$ cat src/rtl/fifo_pkg.sv
// fifo_pkg: read-mode constants and sizing helper shared by the sync and async FIFOs
package fifo_pkg;
  localparam int FIFO_MODE_STD  = 0;
  localparam int FIFO_MODE_FWFT = 1;
  function automatic int fifo_cnt_w(input int depth);
    return $clog2(depth) + 1;
  endfunction
endpackage

$ cat src/rtl/fifo_sync_ram.sv
// fifo_sync_ram: FIFO storage with one synchronous write port and an asynchronous read port
module fifo_sync_ram #(
  parameter int WIDTH  = 8,
  parameter int DEPTH  = 16,
  parameter int ADDR_W = $clog2(DEPTH)
) (
  input  logic              clk,
  input  logic              we,
  input  logic [ADDR_W-1:0] waddr,
  input  logic [WIDTH-1:0]  wdata,
  input  logic [ADDR_W-1:0] raddr,
  output logic [WIDTH-1:0]  rdata
);
  logic [WIDTH-1:0] mem [DEPTH];
  always_ff @(posedge clk)
    if (we) mem[waddr] <= wdata;
  assign rdata = mem[raddr];
endmodule

$ cat src/rtl/fifo_sync_circular_prog.sv
// fifo_sync_circular_prog: single-clock circular FIFO with level, thresholds, sticky errors and FWFT/registered read
module fifo_sync_circular_prog
  import fifo_pkg::*;
#(
  parameter int WIDTH         = 8,
  parameter int DEPTH         = 16,
  parameter int FWFT          = FIFO_MODE_FWFT,
  parameter int AFULL_THRESH  = DEPTH - 4,
  parameter int AEMPTY_THRESH = 2
) (
  input  logic                         clk,
  input  logic                         nrst_in,
  input  logic                         write_in,
  input  logic [WIDTH-1:0]             data_write_in,
  input  logic                         read_in,
  output logic [WIDTH-1:0]             data_read_out,
  output logic                         valid_out,
  output logic                         full_out,
  output logic                         empty_out,
  output logic                         almost_full_out,
  output logic                         almost_empty_out,
  output logic [fifo_cnt_w(DEPTH)-1:0] level_out,
  output logic                         overflow_out,
  output logic                         underflow_out,
  input  logic                         clear_err_in
);
  localparam int ADDR_W = $clog2(DEPTH);
  localparam int CNT_W  = fifo_cnt_w(DEPTH);
  localparam logic [CNT_W-1:0] AF = CNT_W'(AFULL_THRESH);
  localparam logic [CNT_W-1:0] AE = CNT_W'(AEMPTY_THRESH);
  if (DEPTH < 2 || (DEPTH & (DEPTH - 1)) != 0) begin : g_bad_depth
    $fatal(1, "fifo_sync_circular_prog: DEPTH must be a power of two >= 2");
  end
  if (AFULL_THRESH > DEPTH) begin : g_bad_afull
    $fatal(1, "fifo_sync_circular_prog: AFULL_THRESH exceeds DEPTH");
  end
  if (AEMPTY_THRESH >= DEPTH) begin : g_bad_aempty
    $fatal(1, "fifo_sync_circular_prog: AEMPTY_THRESH must be below DEPTH");
  end
  logic [ADDR_W:0]  wr_ptr, rd_ptr;
  logic [WIDTH-1:0] ram_rdata, rdata_q;
  logic             valid_q, wr_acc, rd_acc;
  assign empty_out        = wr_ptr == rd_ptr;
  assign full_out         = (wr_ptr[ADDR_W] != rd_ptr[ADDR_W]) && (wr_ptr[ADDR_W-1:0] == rd_ptr[ADDR_W-1:0]);
  assign level_out        = wr_ptr - rd_ptr;
  assign almost_full_out  = level_out >= AF;
  assign almost_empty_out = level_out <= AE;
  assign wr_acc           = write_in && !full_out;
  assign rd_acc           = read_in && !empty_out;
  assign data_read_out    = FWFT == FIFO_MODE_FWFT ? ram_rdata : rdata_q;
  assign valid_out        = FWFT == FIFO_MODE_FWFT ? !empty_out : valid_q;
  fifo_sync_ram #(.WIDTH(WIDTH), .DEPTH(DEPTH), .ADDR_W(ADDR_W)) u_ram (
    .clk   (clk),
    .we    (wr_acc && nrst_in),
    .waddr (wr_ptr[ADDR_W-1:0]),
    .wdata (data_write_in),
    .raddr (rd_ptr[ADDR_W-1:0]),
    .rdata (ram_rdata)
  );
  // a new error in the same cycle as clear_err_in keeps the flag set
  always_ff @(posedge clk) begin
    if (!nrst_in) begin
      wr_ptr        <= '0;
      rd_ptr        <= '0;
      rdata_q       <= '0;
      valid_q       <= 1'b0;
      overflow_out  <= 1'b0;
      underflow_out <= 1'b0;
    end else begin
      wr_ptr        <= wr_acc ? wr_ptr + (ADDR_W+1)'(1) : wr_ptr;
      rd_ptr        <= rd_acc ? rd_ptr + (ADDR_W+1)'(1) : rd_ptr;
      rdata_q       <= rd_acc ? ram_rdata : rdata_q;
      valid_q       <= rd_acc;
      overflow_out  <= (write_in && full_out) || (overflow_out && !clear_err_in);
      underflow_out <= (read_in && empty_out) || (underflow_out && !clear_err_in);
    end
  end
endmodule

$ cat config.mk
export PLATFORM = ihp-sg13g2
export DESIGN_NAME = fifo_sync_circular_prog
export DESIGN_NICKNAME = d
export VERILOG_FILES = /design/src/rtl/fifo_pkg.sv /design/src/rtl/fifo_sync_ram.sv /design/src/rtl/fifo_sync_circular_prog.sv
export SDC_FILE = /design/constraint.sdc
export NUM_CORES = 1
export LEC_CHECK = 0
export ABC_CLOCK_PERIOD_IN_PS = 2050
export BUFFER_PORTS_ARGS = -buffer_cell sg13g2_buf_2
export CAP_MARGIN = 10
export CORE_ASPECT_RATIO = 0.8
export CORE_MARGIN = 20
export CORE_UTILIZATION = 45
export CTS_BUF_LIST = sg13g2_buf_4
export CTS_CLUSTER_DIAMETER = 150
export DETAILED_ROUTE_END_ITERATION = 12
export PLACE_DENSITY = 0.64
export SYNTH_ARGS = -nofsm -noshare
export SYNTH_HDL_FRONTEND = slang
export SYNTH_SLANG_ARGS = --single-unit
$ cat constraint.sdc
create_clock -name clk -period 2.05 [get_ports clk]
set_clock_uncertainty 0.15 [all_clocks]
set_input_delay 0.1025 -clock clk [delete_from_list [all_inputs] [get_ports clk]]
set_output_delay 0.1025 -clock clk [all_outputs]
set_load 0.03 [all_outputs]
==> summary.md, run 1 <==
| Metric | Value |
|---|---|
| Antenna cells | 0 |
| Fillcell total | 1,443 |
| PortBufs | 32 |
| WHS Path Cells | 3 |
| Tcrit/Tclk final | 94.65% |
| Skew-Pair Late Insertion Delay | 390 ps |
| Initial Util | 46.58% |
| Tap cells | 0 |
| Yosys cell types | 33 |
| Detail Route Antenna Nets | 0 |
| Pre-CTS WS | 126.8 ps |
| P_leak | 895.3 nW |
| Critical Path AT | 2040 ps |
| CP max-delay cell | dlygate4sd3_1 |
| Critical path, cell by cell | xnor2_1, and4_1, nand2_2, buf_1, inv_8, a22oi_1, dlygate4sd3_1, nor2_1 |
| HP Start | data_write_in[4] |
| Nets@finish | 756 |
| Crit-path max cell delay | 390 ps |
| Placed Cells | 666 |
| Post-synthesis xor/xnor area fraction | 1.561% |
| Worst Path Buf+Inv | 3 |
| Status | finished, violations left |
| Ports | 33 |
| RSZ-0062 raised after global routing | no |
| Final Hold Viols | 0 |
| Setup Viol. Count Final | 0 |
| Layout overhead on the synthesized area | 15.71% |
| Final WS setup | 109.7 ps |
| Setup CP Type | reg -> reg |
| Final total power | 0.006744 W |
| Rows | 39 |
| Violated checks | fanout limit |
| Number of CTS-inserted buffers | 49 |
| Clk buf depth | 3 |
| Largest net degree at the start of global routing | 17 |
| CTS tree | built |
| Final Wtd Congestion | 0.4674 |
| Drt initial violations | 183 |
| Largest family of logic cells by synthesized area | multiplexers |
| Non-Filler Instances | 757 |
| Pre-antenna DRT Iters | 4 |
| Vias per cell | 5.775 |
| Compound-cell area share of the yosys netlist | 2.118% |
| HP Class | in -> reg |
| Power Density | 447.7 nW/µm² |
| R2r startpoint | wr_ptr[3]$_SDFFE_PN0P_ |
| CP Launch Point | wr_ptr[3]$_SDFFE_PN0P_ |
| Syn Area/Cell | 25.98 µm² |
| Residual DRC count | 0 |
| Final worst path period need | 1940 ps |
| CP delay by family, top | buffers and inverters |
| Required time worst endpoint | 2150 ps |
| Register bit total from synthesis | 144 |
| Max FO, Critical Path | 8 |
| Post-synthesis mux area share | 29.97% |
| First-pass GRT wire length | 34,290 µm |
| Crit path depth | 8 |
| Clock transition at the registers of the reported paths | 40 ps |
| Worst slew pin tran | 768.6 ps |
| Max-slew violation count | 0 |
| Max frequency | 515.4 MHz |
| H-tree levels | 5 |
| Worst Reg-to-Reg Cells | 8 |
| Setup_tns | 0 ps |
| Total grt overflow | 0 |
| Wire length per cell | 29.85 µm |
| Drt total wl | 22,600 µm |
| Die Area | 44,220 µm² |
| Number of synthesis warnings | 1 |
| Max_cap viols | 0 |
| Register area share after synthesis | 54.19% |
| Post-DP HPWL | 15,820 µm |
| Root Driver | buf_4 |
| Simple-Gate Fraction of Synth Area | 5.394% |
| Initial antenna violation count | 0 |
| CP startpoint kind | flop |
| Die W | 230.2 µm |
| CP Capture Type | flop |
| Share of cells above drive strength 1 | 13.61% |
| Die Y | 192.1 µm |
| Via count | 4,372 |
| Gate Count Post-Synth | 501 |
| RR Endpoint | overflow_out$_SDFF_PN0_ |
| Vias in the first global route | 4,804 |
| Post-Syn Area | 13,020 µm² |
| Slew headroom | 69.35% |
| Hold WS | 143.6 ps |
| Core area | 27,950 µm² |
| Main synth FF type | dfrbpq_1 |
| Gr usage total | 6.953% |
| Clock Sinks | 144 |
| Max-fanout violation count | 1 |
| R2R setup slack | 110 ps |
| Hold endpoint | u_ram.mem[11][4]$_DFFE_PP_ |
| Max rail drop VDD | 6.018 mV |
[sequential cells by signal (all words and copies together), names as in the netlist, named ones only]
| name | flops |
|---|---|
| wr_ptr | 5 |
| underflow_out | 1 |
| u_ram.mem | 128 |
| overflow_out | 1 |
| rd_ptr | 5 |
[where the power goes]
group	total [W]	internal, W	switching, W
Combinational	0.000927	0.000504	0.000422
Clock	0.00164	0.000895	0.000749
Sequential	0.00417	0.00407	0.0000979
[synth_stat cells, types with 2 or more instances]
library cell / instances / area share [%]
buf_1: 16 / 0.89
buf_4: 9 / 1.0
nand4_1: 7 / 0.59
mux2_1: 131 / 18
inv_1: 10 / 0.42
a21oi_2: 3 / 0.33
nand3_1: 12 / 0.84
nand2_1: 15 / 0.84
buf_2: 12 / 0.84
nor3_1: 4 / 0.28
dfrbpq_1: 144 / 54
xor2_1: 2 / 0.22
xnor2_1: 12 / 1.3
buf_8: 17 / 3.1
and2_1: 2 / 0.14
a22oi_1: 3 / 0.25
nor2b_1: 6 / 0.42
mux4_1: 40 / 12
nor2_1: 15 / 0.84
nand2b_1: 10 / 0.70
o21ai_1: 10 / 0.70
a21oi_1: 9 / 0.63
and4_1: 2 / 0.22
[worst min-delay path: cells and delay by family]
family                 cells  cell delay (ps)
buffers and inverters      2              420
muxes                      1               80
[how the worst max path moves through the flow]
stage	end	slack (ps)
CTS	almost_empty_out	50
detailed placement	u_ram.mem[7][1]$_DFFE_PP_	130
floorplan	almost_empty_out	460
global placement	u_ram.mem[7][0]$_DFFE_PP_	180
finish	overflow_out$_SDFF_PN0_	110
global route	almost_empty_out	6
[through the flow]
stage / utilization (%) / instance area [µm²]
2_1_floorplan: - / 14060
3_3_place_gp: 49.84 / 13930
3_5_place_dp: 49.84 / 13930
4_1_cts: 53.53 / 14960
5_1_grt: 53.89 / 15060
6_report: 53.89 / 15060
[layout by cell type, fill, tap and decap left out, drive strengths merged]
cell type    Yosys  routed
nor2b            7       7
mux2           131     131
nor4             1       1
and4             2       2
dfrbpq         144     144
a221oi           1       1
a21o             1       1
dlygate4sd3      0      13
or3              1       1
xnor2           12      12
buf             55     139
o21ai           10      10
inv             11      27
nor3             4       4
nand3b           1       1
nor2            15      15
nand4            7       7
mux4            40      40
and2             2       2
a21oi           12      12
tiehi            1     144
nand2           16      16
nand2b          10      10
xor2             2       2
nand3           12      12
a22oi            3       3
[what timing repair did]
| item | CTS | global route |
|---|---|---|
| hold endpoints to repair | 88 | 0 |
| pin swaps | 1 | 2 |
| setup buffers | 3 | 10 |
| hold buffers | 13 | 0 |
| gates resized for setup | 0 | 4 |
| setup endpoints to repair | 1 | 12 |
[cells by family after synthesis]
family                 after synthesis
other                                1
XOR/XNOR                            14
flip-flops                         144
AO/OA/AOI/OAI                       27
AND/OR/NAND/NOR                     78
buffers and inverters               66
multiplexers                       171
[metal layers]
metal	up-vias	share of wire [%]	wire length [µm]	track usage (%)
Metal4	6	0.89	202	0
Metal2	2011	52	11670	16.45
Metal3	44	47	10680	11.81
Metal1	2311	-	-	-
Metal5	-	0.19	44	0
[area by class of cell]
| class | instances | area, µm² | area share, % |
|---|---|---|---|
| clock buffer | 49 | 711.2 | 4.722 |
| clock inverter | 16 | 87.09 | 0.5782 |
| inverter | 11 | 72.58 | 0.4818 |
| multi-input combinational | 290 | 5086 | 33.76 |
| sequential | 144 | 7058 | 46.86 |
| tie | 144 | 1045 | 6.938 |
| timing repair buffer | 103 | 1003 | 6.661 |
Power figures use the tool's default switching activity.
==> inputs of run 2 (changes only) <==
==> constraint.sdc (replaced) <==
create_clock -name clk -period 2.05 [get_ports clk]
set_clock_uncertainty 0.15 [all_clocks]
set_input_delay 0.41 -clock clk [delete_from_list [all_inputs] [get_ports clk]]
set_output_delay 0.41 -clock clk [all_outputs]
set_load 0.03 [all_outputs]
==> run 2 against run 1 <==
Compared with the run above:
- the flow finishes with violations (fanout limit, setup timing)
- largest power group unchanged
- die area did not move
- design area rose by 1.7%
- combinational power rose by 9%
- critical path depth rose by 2
- sequential cell count did not move
- sequential power barely moved
- core utilization rose by 0.91 points
==> summary.md, run 2 (synthesized netlist as in run 1, its figures left out) <==
| Metric | Value |
|---|---|
| Setup_tns | -38.64 ps (was 0 ps) |
| Final Hold Viols | 0 (unchanged) |
| Leading cell type in the layout, fill and taps excluded | tiehi (unchanged) |
| Number of flip-flops in the largest register | 128 (unchanged) |
| Drt total wl | 24,030 µm (was 22,600 µm) |
| Non-Filler Instances | 777 (was 757) |
| Skew-Pair Late Insertion Delay | 380 ps (was 390 ps) |
| Required time worst endpoint | 1490 ps (was 2150 ps) |
| Initial antenna violation count | 0 (unchanged) |
| Root Driver | buf_4 (unchanged) |
| Wire length per cell | 30.93 µm (was 29.85 µm) |
| PortBufs | 32 (unchanged) |
| Tap cells | 0 (unchanged) |
| HP Class | in -> reg (unchanged) |
| Worst slew pin tran | 479.6 ps (was 768.6 ps) |
| Number of CTS-inserted buffers | 49 (unchanged) |
| Pre-CTS WS | 137.4 ps (was 126.8 ps) |
| Max_cap viols | 0 (unchanged) |
| Share of cells above drive strength 1 | 18.02% (was 13.61%) |
| Max-fanout violation count | 1 (unchanged) |
| Violated checks | fanout limit, setup timing (was fanout limit) |
| Drt initial violations | 198 (was 183) |
| CTS tree | built (unchanged) |
| Hold WS | 84.91 ps (was 143.6 ps) |
| WL Metal3 | 11,270 µm (was 10,680 µm) |
| # hold bufs at CTS | 0 (was 13) |
| Biggest register | u_ram.mem (unchanged) |
| Slew headroom | 80.87% (was 69.35%) |
| Residual DRC count | 0 (unchanged) |
| Clk buf depth | 3 (unchanged) |
| Pre-antenna DRT Iters | 4 (unchanged) |
| Clock transition at the registers of the reported paths | 40 ps (about the same) |
| Rows | 39 (unchanged) |
| Metal2 WL | 12,400 µm (was 11,670 µm) |
| CP Capture Type | output pin (was flop) |
| Final WS setup | -38.64 ps (was 109.7 ps) |
| CP startpoint kind | flop (unchanged) |
| Layout overhead on the synthesized area | 17.66% (was 15.71%) |
| Most frequent cells in the layout | 144 x tiehi, 135 x dfrbpq_1, 131 x mux2_1 (was 144 x tiehi, 142 x dfrbpq_1, 131 x mux2_1) |
| Via count | 4,476 (was 4,372) |
| Placed Cells | 679 (was 666) |
| Die Area | 44,220 µm² (unchanged) |
| Core area | 27,950 µm² (unchanged) |
| Gr usage total | 7.325% (was 6.953%) |
| Max frequency | 478.8 MHz (was 515.4 MHz) |
| Setup Viol. Count Final | 1 (was 0) |
| Total grt overflow | 0 (unchanged) |
| Length of routed Metal4 wiring | 332 µm (was 202 µm) |
| Setup CP Type | reg -> out (was reg -> reg) |
| Final worst path period need | 2089 ps (was 1940 ps) |
| Power Density | 444.2 nW/µm² (was 447.7 nW/µm²) |
| Top Registers | u_ram.mem (128), rd_ptr (5), wr_ptr (5) (unchanged) |
| Status | finished, violations left (unchanged) |
| Clock Sinks | 144 (unchanged) |
| Ports | 33 (unchanged) |
| Fillcell total | 1,482 (was 1,443) |
| Post-DP HPWL | 16,230 µm (was 15,820 µm) |
| Vias per cell | 5.761 (was 5.775) |
| Metal3 GRT Util | 13.10% (was 11.81%) |
| Initial Util | 46.58% (unchanged) |
| Max-slew violation count | 0 (unchanged) |
| H-tree levels | 5 (unchanged) |
| Top Usage Layer GRT | Metal2 (unchanged) |
| Detail Route Antenna Nets | 0 (unchanged) |
| Die W | 230.2 µm (unchanged) |
| First-pass GRT wire length | 35,820 µm (was 34,290 µm) |
| Metal4 usage | 0% (unchanged) |
| Max FO, Critical Path | 6 (was 8) |
| Critical Path AT | 1530 ps (was 2040 ps) |
| Tcrit/Tclk final | 101.9% (was 94.65%) |
| Vias in the first global route | 4,877 (was 4,804) |
| Antenna cells | 0 (unchanged) |
| Nets@finish | 776 (was 756) |
| Largest net degree at the start of global routing | 17 (unchanged) |
| GR Util Metal2 | 16.50% (was 16.45%) |
| Die Y | 192.1 µm (unchanged) |
| Final Wtd Congestion | 0.4800 (was 0.4674) |
| RSZ-0062 raised after global routing | yes (was no) |
| P_leak | 872.8 nW (was 895.3 nW) |
| Max rail drop VDD | 8.690 mV (was 6.018 mV) |
==> run 2: cell count changes in the layout (fill, tap and decap cells not counted), sizes merged <==
cell         change
buf             +33
dlygate4sd3     -13
==> run 2: layout make-up <==
type,count,area [µm²],area share (%)
sequential,144,7071,46.16
inverter,11,72.58,0.4738
tie,144,1045,6.823
timing repair buffer,123,1219,7.960
multi-input combinational,290,5111,33.37
clock buffer,49,711.2,4.643
clock inverter,16,87.09,0.5686
==> run 2: critical path, stage by stage (launching register included) <==
cell,delay [ps]
dfrbpq_2,220
nand2b_1,110
buf_1,90
buf_1,80
buf_1,70
buf_1,70
buf_1,70
buf_1,60
nand2_1,50
a221oi_1,160
buf_2,150
==> run 2: path summary, 6_finish.rpt <==
kind,slack (ps),from,end,cells after the start
min reg2reg,170,u_ram.mem[12][3]$_DFFE_PP_,u_ram.mem[12][3]$_DFFE_PP_,1
min,80,read_in,underflow_out$_SDFF_PN0_,3
max,-40,rd_ptr[1]$_SDFFE_PN0P_,almost_empty_out,10
max reg2reg,290,rd_ptr[0]$_SDFFE_PN0P_,u_ram.mem[14][2]$_DFFE_PP_,7
==> run 2: layer usage <==
layer / vias up / part of all wire (%)
Metal1: 2359 / -
Metal2: 2042 / 52
Metal3: 68 / 47
Metal4: 7 / 1.4
Metal5: - / 0.12
==> run 2: report_power, final <==
group	internal (W)	switching, W
Combinational	0.000544	0.000466
Sequential	0.00408	0.0000815
Clock	0.000895	0.000740
==> run 2: metrics by stage <==
step	cell area [µm²]	util (%)	power, W
finish	15320	54.80	0.006804
global route	15320	54.80	0.007055
CTS	15040	53.82	0.006772
detailed placement	14030	50.21	0.005118
global placement	14030	50.21	0.005108
floorplan	14060	-	0.004892
==> run 2: what timing repair did <==
item,4_1_cts,5_1_grt
endpoints found under the setup margin,13,12
pin swaps,2,12
setup buffers,12,22
cloned,0,0
gates resized for setup,22,25
endpoints found under the hold margin,0,0
==> inputs of run 3 (changes only) <==
Settings changed: TNS_END_PERCENT set to 30.
==> run 3 against run 2 <==
Compared with the run above:
- the flow finishes with violations (fanout limit)
- design area down 0.92%
- sequential power about the same
- sequential cell count is the same
- register-to-register slack about the same
- die area did not move
- worst setup slack improved by 47 ps
- global-route usage about the same
==> summary.md, run 3 (synthesized netlist as in run 1, its figures left out) <==
| Metric | Value |
|---|---|
| Status | finished, violations left (unchanged) |
| Violated checks | fanout limit (was fanout limit, setup timing) |
| CTS tree | built (unchanged) |
| Slew headroom | 81.18% (was 80.87%) |
| CP Capture Type | output pin (unchanged) |
| H-tree levels | 5 (unchanged) |
| Setup CP Type | reg -> out (unchanged) |
| Fillcell total | 1,499 (was 1,482) |
| Setup Viol. Count Final | 0 (was 1) |
| Tap cells | 0 (unchanged) |
| Pre-antenna DRT Iters | 4 (unchanged) |
| First-pass GRT wire length | 35,810 µm (was 35,820 µm) |
| Hold WS | 85.82 ps (was 84.91 ps) |
| PortBufs | 32 (unchanged) |
| Final Hold Viols | 0 (unchanged) |
| Number of CTS-inserted buffers | 49 (unchanged) |
| Wire length per cell | 30.83 µm (was 30.93 µm) |
| Detail Route Antenna Nets | 0 (unchanged) |
| Worst Reg-to-Reg Cells | 7 (unchanged) |
| R2r startpoint | rd_ptr[0]$_SDFFE_PN0P_ (unchanged) |
| Critical Path AT | 1480 ps (was 1530 ps) |
| Layout overhead on the synthesized area | 16.57% (was 17.66%) |
| R2R setup slack | 290 ps (about the same) |
| Initial antenna violation count | 0 (unchanged) |
| Most frequent cells in the layout | 144 x tiehi, 138 x dfrbpq_1, 131 x mux2_1 (was 144 x tiehi, 135 x dfrbpq_1, 131 x mux2_1) |
| Vias per cell | 5.789 (was 5.761) |
| Core area | 27,950 µm² (unchanged) |
| Max_cap viols | 0 (unchanged) |
| Rows | 39 (unchanged) |
| P_leak | 877.0 nW (was 872.8 nW) |
| Drt initial violations | 207 (was 198) |
| Biggest register | u_ram.mem (unchanged) |
| Vias in the first global route | 4,877 (unchanged) |
| Util after Layout | 54.29% (was 54.80%) |
| # hold bufs at CTS | 0 (unchanged) |
| CP startpoint kind | flop (unchanged) |
| Die Y | 192.1 µm (unchanged) |
| Root Driver | buf_4 (unchanged) |
| Clock transition at the registers of the reported paths | 40 ps (about the same) |
| RSZ-0062 raised after global routing | yes (unchanged) |
| Clock Sinks | 144 (unchanged) |
| Tcrit/Tclk final | 99.60% (was 101.9%) |
| Required time worst endpoint | 1490 ps (about the same) |
| Number of flip-flops in the largest register | 128 (unchanged) |
| Residual DRC count | 0 (unchanged) |
| Final Wtd Congestion | 0.4800 (unchanged) |
| Max frequency | 489.8 MHz (was 478.8 MHz) |
| Setup crit end | almost_full_out (was almost_empty_out) |
| Top Registers | u_ram.mem (128), rd_ptr (5), wr_ptr (5) (unchanged) |
| HP Class | in -> reg (unchanged) |
| Share of cells above drive strength 1 | 17.58% (was 18.02%) |
| CP Launch Point | wr_ptr[2]$_SDFFE_PN0P_ (was rd_ptr[1]$_SDFFE_PN0P_) |
| Gr usage total | 7.332% (was 7.325%) |
| RR Endpoint | u_ram.mem[14][2]$_DFFE_PP_ (unchanged) |
| Skew-Pair Late Insertion Delay | 380 ps (about the same) |
| Antenna cells | 0 (unchanged) |
| Final worst path period need | 2042 ps (was 2089 ps) |
| Largest net degree at the start of global routing | 17 (unchanged) |
| Total grt overflow | 0 (unchanged) |
| Leading cell type in the layout, fill and taps excluded | tiehi (unchanged) |
| Nets@finish | 767 (was 776) |
| Drt total wl | 23,680 µm (was 24,030 µm) |
| Max-fanout violation count | 1 (unchanged) |
| Initial Util | 46.58% (unchanged) |
| Via count | 4,446 (was 4,476) |
| Max FO, Critical Path | 7 (was 6) |
| Clk buf depth | 3 (unchanged) |
| Ports | 33 (unchanged) |
| Post-DP HPWL | 16,230 µm (unchanged) |
| Worst slew pin tran | 471.8 ps (was 479.6 ps) |
| Die Area | 44,220 µm² (unchanged) |
| Die W | 230.2 µm (unchanged) |
| Max-slew violation count | 0 (unchanged) |
| Power Density | 445.9 nW/µm² (was 444.2 nW/µm²) |
| Max rail drop VDD | 8.652 mV (was 8.690 mV) |
-- run 3: cell type report --
| cell class | instances | area, µm² | area share (%) |
|---|---|---|---|
| Inverter | 11 | 72.58 | 0.4782 |
| Sequential cell | 144 | 7065 | 46.56 |
| Multi-Input combinational cell | 290 | 5106 | 33.64 |
| Tie cell | 144 | 1045 | 6.887 |
| Timing Repair Buffer | 114 | 1089 | 7.174 |
| Clock inverter | 16 | 87.09 | 0.5739 |
| Clock buffer | 49 | 711.2 | 4.687 |
-- run 3: timing repair --
action                     in CTS  in global routing
pin swaps                       2                  7
resized for setup              20                 20
setup endpoints to repair      13                 14
setup buffers                  10                 14
-- run 3: worst min path at each step --
| stage | startpoint | to | slack, ps | cells past startpoint |
|---|---|---|---|---|
| floorplan | u_ram.mem[3][0]$_DFFE_PP_ | u_ram.mem[3][0]$_DFFE_PP_ | 150 | 1 |
| global placement | u_ram.mem[3][4]$_DFFE_PP_ | u_ram.mem[3][4]$_DFFE_PP_ | 160 | 1 |
| detailed placement | u_ram.mem[4][7]$_DFFE_PP_ | u_ram.mem[4][7]$_DFFE_PP_ | 160 | 1 |
| CTS | read_in | underflow_out$_SDFF_PN0_ | 60 | 3 |
| global route | data_write_in[6] | u_ram.mem[4][6]$_DFFE_PP_ | 40 | 2 |
| finish | read_in | underflow_out$_SDFF_PN0_ | 90 | 3 |
-- run 3: through the flow --
| step | power [W] | cell area (µm²) | setup WS [ps] | setup TNS [ps] | instances |
|---|---|---|---|---|---|
| 2_1_floorplan | 0.004892 | 14060 | 149.6 | 0 | 644 |
| 5_1_grt | 0.007017 | 15180 | -112.5 | -454.9 | 768 |
| 4_1_cts | 0.006768 | 14980 | -24.69 | -82.31 | 754 |
| 3_5_place_dp | 0.005118 | 14030 | 137.4 | 0 | 679 |
| 6_report | 0.006767 | 15180 | 8.248 | 0 | 768 |
| 3_3_place_gp | 0.005108 | 14030 | 180.6 | 0 | 679 |
-- run 3: critical path, stage by stage (launching register included) --
cell	delay, ps
dfrbpq_1	250
buf_2	140
buf_2	130
nand2b_1	120
o21ai_1	70
a22oi_1	100
and4_1	180
buf_2	120
-- run 3: per-layer routing --
metal / vias up / routed length, µm / GRT usage, %
Metal5: - / 16 / 0
Metal4: 4 / 301 / 0
Metal3: 57 / 11230 / 13.06
Metal2: 2042 / 12130 / 16.58
Metal1: 2343 / - / -
-- run 3: report_power, final --
part / switching [W] / internal (W)
Sequential: 0.0000796 / 0.00408
Clock: 0.000740 / 0.000895
Combinational: 0.000458 / 0.000517
Total: 0.00128 / 0.00549
